$ cat src/rtl/cordic_sched_pkg.sv
// cordic_sched_pkg: shared types and defaults for the CORDIC scheduler
package cordic_sched_pkg;
  localparam int CORDIC_LAT_DEFAULT = 8;
  // Tag IDs are sized for the largest supported requester count; the top truncates to ID_W.
  localparam int TAG_ID_W = 8;
  typedef enum logic [1:0] {IDLE, RUN, DRAIN} sched_state_t;
  typedef struct packed {
    logic valid;
    logic [TAG_ID_W-1:0] id;
  } tag_t;
endpackage

$ cat src/rtl/rr_arbiter.sv
// rr_arbiter: round-robin one-hot arbiter with a registered rotating start pointer
module rr_arbiter #(
  parameter int NUM_REQ = 3,
  parameter int ID_W = 3
) (
  input  logic clock,
  input  logic reset,
  input  logic en,
  input  logic [NUM_REQ-1:0] req,
  output logic [NUM_REQ-1:0] gnt,
  output logic gnt_valid,
  output logic [ID_W-1:0] gnt_id
);
  logic [ID_W-1:0] ptr;
  logic [NUM_REQ-1:0] rot;
  always_comb begin
    rot = NUM_REQ'({req, req} >> ptr);
    gnt_valid = 1'b0;
    gnt_id = '0;
    for (int i = NUM_REQ - 1; i >= 0; i--)
      if (en && rot[i]) begin
        gnt_valid = 1'b1;
        gnt_id = ID_W'(int'(ptr) + i >= NUM_REQ ? int'(ptr) + i - NUM_REQ : int'(ptr) + i);
      end
    gnt = gnt_valid ? NUM_REQ'(1) << gnt_id : '0;
  end
  always_ff @(posedge clock or negedge reset)
    if (!reset) ptr <= '0;
    else if (gnt_valid) ptr <= gnt_id == ID_W'(NUM_REQ - 1) ? '0 : gnt_id + ID_W'(1);
endmodule

$ cat src/rtl/cordic_scheduler.sv
// cordic_scheduler: round-robin sharing of one CORDIC pipeline; CORDIC_SCHED_STATS_EN adds per-requester grant counters
module cordic_scheduler
  import cordic_sched_pkg::*;
#(
  parameter int NUM_REQ = 3,
  parameter int CORDIC_LAT = CORDIC_LAT_DEFAULT,
  parameter int ID_W = 3
) (
  input  logic clock,
  input  logic reset,
  input  logic i_enable,
  input  logic [NUM_REQ-1:0] i_req,
  input  logic [4*NUM_REQ-1:0] i_I_req,
  input  logic [4*NUM_REQ-1:0] i_Q_req,
  output logic [NUM_REQ-1:0] o_gnt,
  output logic [3:0] o_cordic_I,
  output logic [3:0] o_cordic_Q,
  output logic o_cordic_reset,
  input  logic [15:0] i_cordic_angle,
  output logic [NUM_REQ-1:0] o_res_valid,
  output logic [15:0] o_res_angle,
  output logic [ID_W-1:0] o_res_id,
  output logic o_idle
`ifdef CORDIC_SCHED_STATS_EN
  ,
  input  logic i_stats_clr,
  output logic [16*NUM_REQ-1:0] o_grant_cnt
`endif
);
  sched_state_t state, state_nx;
  logic run, busy, gnt_valid;
  logic [ID_W-1:0] gnt_id;
  tag_t tags [CORDIC_LAT+1];
  rr_arbiter #(.NUM_REQ(NUM_REQ), .ID_W(ID_W)) u_arb (
    .clock(clock),
    .reset(reset),
    .en(run),
    .req(i_req),
    .gnt(o_gnt),
    .gnt_valid(gnt_valid),
    .gnt_id(gnt_id)
  );
  always_comb begin
    busy = |o_res_valid;
    for (int i = 0; i <= CORDIC_LAT; i++) busy = busy | tags[i].valid;
    run = state == RUN && i_enable;
    o_idle = state == IDLE;
    state_nx = i_enable ? RUN : (state == IDLE || (state == DRAIN && !busy)) ? IDLE : DRAIN;
  end
  always_ff @(posedge clock or negedge reset)
    if (!reset) state <= IDLE;
    else state <= state_nx;
  // The last tag stage lines up with i_cordic_angle, so the result register samples both together.
  always_ff @(posedge clock or negedge reset)
    if (!reset) begin
      o_cordic_I <= '0;
      o_cordic_Q <= '0;
      o_cordic_reset <= 1'b1;
      o_res_valid <= '0;
      o_res_angle <= '0;
      o_res_id <= '0;
      for (int i = 0; i <= CORDIC_LAT; i++) tags[i] <= '0;
    end else begin
      o_cordic_I <= gnt_valid ? 4'(i_I_req >> {gnt_id, 2'b00}) : '0;
      o_cordic_Q <= gnt_valid ? 4'(i_Q_req >> {gnt_id, 2'b00}) : '0;
      o_cordic_reset <= state_nx == IDLE;
      tags[0] <= '{valid: gnt_valid, id: TAG_ID_W'(gnt_id)};
      for (int i = 1; i <= CORDIC_LAT; i++) tags[i] <= tags[i-1];
      o_res_valid <= tags[CORDIC_LAT].valid ? NUM_REQ'(1) << tags[CORDIC_LAT].id : '0;
      if (tags[CORDIC_LAT].valid) begin
        o_res_angle <= i_cordic_angle;
        o_res_id <= ID_W'(tags[CORDIC_LAT].id);
      end
    end
`ifdef CORDIC_SCHED_STATS_EN
  logic [NUM_REQ-1:0][15:0] cnt;
  assign o_grant_cnt = cnt;
  always_ff @(posedge clock or negedge reset)
    if (!reset) cnt <= '0;
    else
      for (int i = 0; i < NUM_REQ; i++)
        if (i_stats_clr) cnt[i] <= '0;
        else if (o_gnt[i] && cnt[i] != 16'hFFFF) cnt[i] <= cnt[i] + 16'd1;
`endif
endmodule

$ cat config.mk
export PLATFORM = ihp-sg13g2
export DESIGN_NAME = cordic_scheduler
export DESIGN_NICKNAME = d
export VERILOG_FILES = /design/src/rtl/cordic_sched_pkg.sv /design/src/rtl/rr_arbiter.sv /design/src/rtl/cordic_scheduler.sv
export SDC_FILE = /design/constraint.sdc
export NUM_CORES = 1
export LEC_CHECK = 0
export BUFFER_PORTS_ARGS = -buffer_cell sg13g2_buf_1
export CAP_MARGIN = 20
export CORE_MARGIN = 25
export CORE_UTILIZATION = 40
export CTS_CLUSTER_SIZE = 5
export DETAILED_ROUTE_END_ITERATION = 16
export GPL_ROUTABILITY_DRIVEN = 0
export PLACE_DENSITY = 0.69
export RECOVER_POWER = 50
export SLEW_MARGIN = 20
export SYNTH_ARGS = -nofsm -noshare
export SYNTH_HDL_FRONTEND = slang
export SYNTH_SLANG_ARGS = --single-unit
export TNS_END_PERCENT = 100
$ cat constraint.sdc
create_clock -name clock -period 1.25 [get_ports clock]
set_clock_uncertainty 0.05 [all_clocks]
set_input_delay 0.125 -clock clock [delete_from_list [all_inputs] [get_ports clock]]
set_output_delay 0.125 -clock clock [all_outputs]
set_load 0.01 [all_outputs]
==> results of run 1 <==
## kinds of logic (layout without fill, tap and decap cells)
family | after synthesis | after routing | share of synthesized area
DFF | 61 | 61 | 0.753
buffers and inverters | 28 | 188 | 0.0452
AOI/OAI and AO/OA | 22 | 22 | 0.0635
muxes | 18 | 18 | 0.0827
and+or+nand+nor | 23 | 23 | 0.0539
other | 1 | 1 | 0.00183
## metal layers
layer / vias to the layer above / track usage
Metal1: 883 / -
Metal2: 737 / 0.128
Metal3: 37 / 0.0993
Metal4: 0 / 0.00250
Metal5: - / 0
## Yosys cell counts, drive strengths merged (2+ instances only)
library cell,n
a21oi,2
a221oi,8
and2,2
buf,6
dfrbpq,61
inv,22
mux2,18
nand2b,4
nor2,4
nor2b,4
nor4,3
o21ai,11
## flip-flops by register name (all words and copies together) (netlist names)
signal / flops
o_cordic_Q: 4
state: 2
u_arb.ptr: 2
o_res_angle: 16
o_cordic_reset: 1
o_res_id: 2
tags: 27
o_cordic_I: 4
o_res_valid: 3
## metrics by stage
stage	setup WS, ps	power [uW]
after CTS	-66.0	4820
after detailed placement	114	3240
final	-99.5	4790
after global placement	145	3240
after global routing	-199	4970
after floorplan	207	3070
## worst min-delay path by stage
stage | start | end | slack, ps | depth (start not counted)
final | reset | tags[37] | 30 | 1
after global routing | reset | tags[37] | 50 | 1
after global placement | tags[63] | tags[54] | 140 | 0
after CTS | i_req[1] | tags[80] | 20 | 3
after floorplan | i_enable | state[0] | 110 | 0
after detailed placement | tags[73] | tags[64] | 130 | 0
## critical path, cell delays in order, from the launching register on
cell and delay (ps):
dfrbpq_2 190, nand3b_1 120, inv_1 50, nand4_1 150, buf_1 100, nor2b_2 80
and2_1 70, buf_2 80
## power by group through the flow
| stage | sequential, uW | combinational, uW | clock, uW |
|---|---|---|---|
| floorplan | 2940 | 130 | 0 |
| detailed placement | 2920 | 322 | 0 |
| global route | 2910 | 462 | 1600 |
| CTS | 2900 | 415 | 1510 |
| global placement | 2910 | 321 | 0 |
| finish | 2900 | 420 | 1470 |
## area by class of cell
cell class	count	area, um2
clock inverters	3	16.3
tie cells	1	7.26
flip-flops and latches	61	2990
repair buffers	146	1510
fillers	417	3500
multi-input cells	63	795
clock buffers	17	392
inverters	22	132
## timing repair
action,CTS,global route
hold buffers,41,0
setup endpoints to repair,2,10
hold endpoints to repair,27,0
pin swaps,1,1
setup buffers,8,0
resized for setup,14,4
==> metrics.csv, run 1 <==
metric;value;unit
Core Region;9340;um2
crit path DAT;1170;ps
root buffer selected by CTS;buf_4;
measured slew at the worst slew-check pin;225;ps
Port Buffers;79;
internal power;4050;uW
Final Hold Vio Count;0;
Sw Share;0.154;
R2R setup slack;20;ps
wl on Metal2;4070;um
Worst Setup Start Kind;flop;
CTS tree;done;
die height;150;um
Clock Latency Late Sink;330;ps
Fmax;741;MHz
max-fanout violation count;1;
CTS H-tree depth;4;
fin worst setup slack;-99.5;ps
Post-Layout Cell Count;313;
min Tclk post-route;1350;ps
most common cell after layout, fill and taps aside;buf_1;
failing checks;fanout limit, setup timing;
Ys Warns;1;
area fraction of the dominant cell type after synthesis;0.753;
first drt pass iteration count;4;
Congestion Overflow GR;0;
DR vias;1657;
status;complete, but fails checks;
Yosys reg bits;61;
Hold WC Path Type;in -> async;
Setup Viol. Count Final;3;
Combinational Power Share;0.088;
Site Rows;25;
Sink Count;61;
Die ar.;22400;um2
syn_nets;199;
main area contributors after synthesis;dfrbpq_1, mux2_1, inv_1, a221oi_1, o21ai_1;
leakage power total;0.272;uW
TritonCTS Buffers;17;
Ports;81;
dpl cells;244;
syn_area_per_cell;25.9;um2
worst setup path start;state[0];
Yosys cell types;24;
WL final;8720;um
Finished Core Util;0.625;
crit share post-route;1.08;
Clock Power Share;0.308;
Nets;358;
worst-case reg-to-reg path depth;8;
area grow syn2layout;47.1;%
PwrDens;820;nW/um2
Peak supply drop;9.80;mV
top layer in use;Metal4;
final instance area;5840;um2
crit path to;o_gnt[0];
commonest non-fill, non-tap cells in the layout;buf_1, dfrbpq_1, dlygate4sd3_1;
clk buf depth;2;
DR iter-0 viols;106;
Worst Path Required;1080;ps
Top FF cell, synth;dfrbpq_1;
Metal3 WL;4430;um
WS Path Type;reg -> out;
worst r2r src;state[0];
routed length per instance;27.9;um
fraction of layout cells with a size suffix above 1;0.102;
number of global-route vias before repair;1778;
residual DRC count;0;
CP max FO;3;
max-cap violations;0;
antenna violations before repair;0;
Vias per Instance;5.29;
R2R Path End;o_cordic_I[3];
largest net degree at the start of global routing;17;
RSZ-0062 raised after global routing;yes;
initial core utilization;0.425;
Worst Setup End Kind;primary output;
first-pass GRT wire length;13200;um
mapped cell area;3970;um2
antenna diode count;0;
Final HPWL DP;5850;um
sequential share of the synthesized area;0.753;
post-synth top area cell;dfrbpq_1;
Reg clk slew, reported paths;30;ps
DR WL Metal4;223;um
TAP cells;0;
DP Area;4620;um2
hold slack;34.0;ps
DIE WIDTH;150;um
Total GRT Usage;0.0567;
Reg power frac;0.605;
max-slew violation count;0;
setup TNS;-220;ps
switching pwr;739;uW
Mapped Cells;153;
Final ANT Viol Nets;0;
Slew HR;0.910;
Power figures use the tool's default switching activity.
==> run 2: changes to the inputs <==
Settings changed: BUFFER_PORTS_ARGS -buffer_cell sg13g2_buf_1 to unset, CORE_UTILIZATION 40 to 55, DONT_BUFFER_PORTS set to 1, PLACE_DENSITY 0.69 to 0.78.
==> run 2 against run 1 <==
Utilization increased by 12 points. Global-route usage increased by 1.0 points. Fmax decreased by 1.6%. Via count decreased by 13%. Sequential share of layout area increased by 6.3 points. Critical endpoint unchanged. The run still ends with fanout limit, setup timing unresolved. Critical path depth decreased by 1. Wire length decreased by 1.1%.
==> metrics.csv, run 2 (synthesis results as in run 1) <==
metric;value;unit
routed length per instance;38.0;um
PwrDens;906;nW/um2
Hold WC Path Type;in -> reg;
CTS tree;done;
Sink Count;61;
CTS H-tree depth;4;
max reg flops;27;
Setup Viol. Count Final;9;
Final HPWL DP;5390;um
hold path start;i_req[1];
Reg clk slew, reported paths;30;ps
max-cap violations;0;
max-slew violation count;0;
measured slew at the worst slew-check pin;780;ps
initial core utilization;0.565;
Worst Setup End Kind;primary output;
DIE WIDTH;135;um
final instance area;5200;um2
CP cell instances;nand3b_1, inv_1, nand4_1, buf_1, nor2b_2, and2_2;
fraction of layout cells with a size suffix above 1;0.132;
Most flops, register;tags;
Site Rows;22;
Ports;81;
Fmax;729;MHz
power consumption;4710;uW
Vias per Instance;6.37;
most common cell after layout, fill and taps aside;dfrbpq_1;
CP peak stage delay;180;ps
commonest non-fill, non-tap cells in the layout;dfrbpq_1, dlygate4sd3_1, inv_1;
switching pwr;722;uW
R2R Path End;o_cordic_I[2];
TritonCTS Buffers;17;
RSZ-0062 raised after global routing;yes;
setup TNS;-600;ps
crit path DAT;1200;ps
first drt pass iteration count;5;
Slew HR;0.689;
max-fanout violation count;2;
clk buf depth;2;
Total GRT Usage;0.0669;
WS Path Type;reg -> out;
DR vias;1446;
internal power;3990;uW
Core Region;7030;um2
Die ar.;18200;um2
number of global-route vias before repair;1448;
antenna violations before repair;0;
area grow syn2layout;31.0;%
failing checks;fanout limit, setup timing;
Port Buffers;0;
Reg power frac;0.627;
Min-Delay Endpoint;tags[72];
Combinational Power Share;0.059;
Final ANT Viol Nets;0;
hold depth;4;
crit share post-route;1.10;
dpl cells;155;
Worst Setup Start Kind;flop;
fin worst setup slack;-121;ps
Clock Power Share;0.314;
Peak supply drop;6.51;mV
worst r2r src;state[1];
Final Hold Vio Count;0;
status;complete, but fails checks;
residual DRC count;0;
largest registers;tags x27, o_res_angle x16;
DP Area;3970;um2
DR iter-0 viols;85;
Finished Core Util;0.740;
antenna diode count;0;
WL final;8630;um
Worst Path Buf+Inv;2;
Post-Layout Cell Count;227;
CP max FO;4;
root buffer selected by CTS;buf_4;
TAP cells;0;
Congestion Overflow GR;0;
Worst Path Required;1080;ps
leakage power total;0.168;uW
min Tclk post-route;1370;ps
slowest CP cell;dfrbpq_2;
Sw Share;0.153;
Clock Latency Late Sink;320;ps
first-pass GRT wire length;12400;um
CP delay by family, top;simple AND/OR/NAND/NOR gates;
die height;135;um
R2R setup slack;-100;ps
largest net degree at the start of global routing;62;
Nets;272;
worst-case reg-to-reg path depth;7;
-- run 2: final cells by class --
cell class	count	area, um2
tie	1	7.26
clock inverter	3	16.3
fill	240	1820
sequential	61	2990
multi-input combinational	63	797
clock buffer	17	392
inverter	22	132
timing repair buffer	60	864
-- run 2: power groups by stage --
stage / logic [uW] / clock network, uW / registers, uW
CTS: 245 / 1500 / 2960
floorplan: 130 / 0 / 2940
global route: 303 / 1580 / 2970
finish: 280 / 1480 / 2950
detailed placement: 149 / 0 / 2980
global placement: 139 / 0 / 2970
-- run 2: layer usage --
layer	up-vias	GRT usage	wire, um
Metal1	708	-	-
Metal2	669	0.162	4290
Metal3	69	0.106	3820
Metal4	0	0.00775	516
Metal5	-	0	0
-- run 2: through the flow --
stage                     worst slack [ps]  hold WS, ps
after global routing                  -207         80.3
after detailed placement              77.4          109
after floorplan                        207          107
after global placement                 186          109
after CTS                            -78.9         -130
final                                 -121         85.2
-- run 2: worst max path at each step --
stage / from / endpoint / slack (ps) / cells after the start
2_1_floorplan: state[1] / u_arb.ptr[0] / 210 / 6
3_3_place_gp: state[1] / o_cordic_I[1] / 190 / 7
3_5_place_dp: u_arb.ptr[0] / o_cordic_Q[0] / 80 / 6
4_1_cts: state[1] / o_gnt[0] / -80 / 6
5_1_grt: state[1] / o_gnt[0] / -210 / 6
6_report: state[1] / o_gnt[0] / -120 / 6
-- run 2: worst register-to-register path: stages, from the launching register on --
cell and delay [ps]:
dfrbpq_2 180, nand3b_1 150, inv_1 60, nand4_1 170, buf_1 110, nor2b_2 100, buf_1 160, a221oi_1 210
-- run 2: repair_timing --
item | in CTS | in global routing
resized for setup | 15 | 4
setup buffers | 5 | 5
pin swaps | 2 | 4
endpoints found under the setup margin | 2 | 10
hold buffers | 42 | 2
hold endpoints to repair | 89 | 61
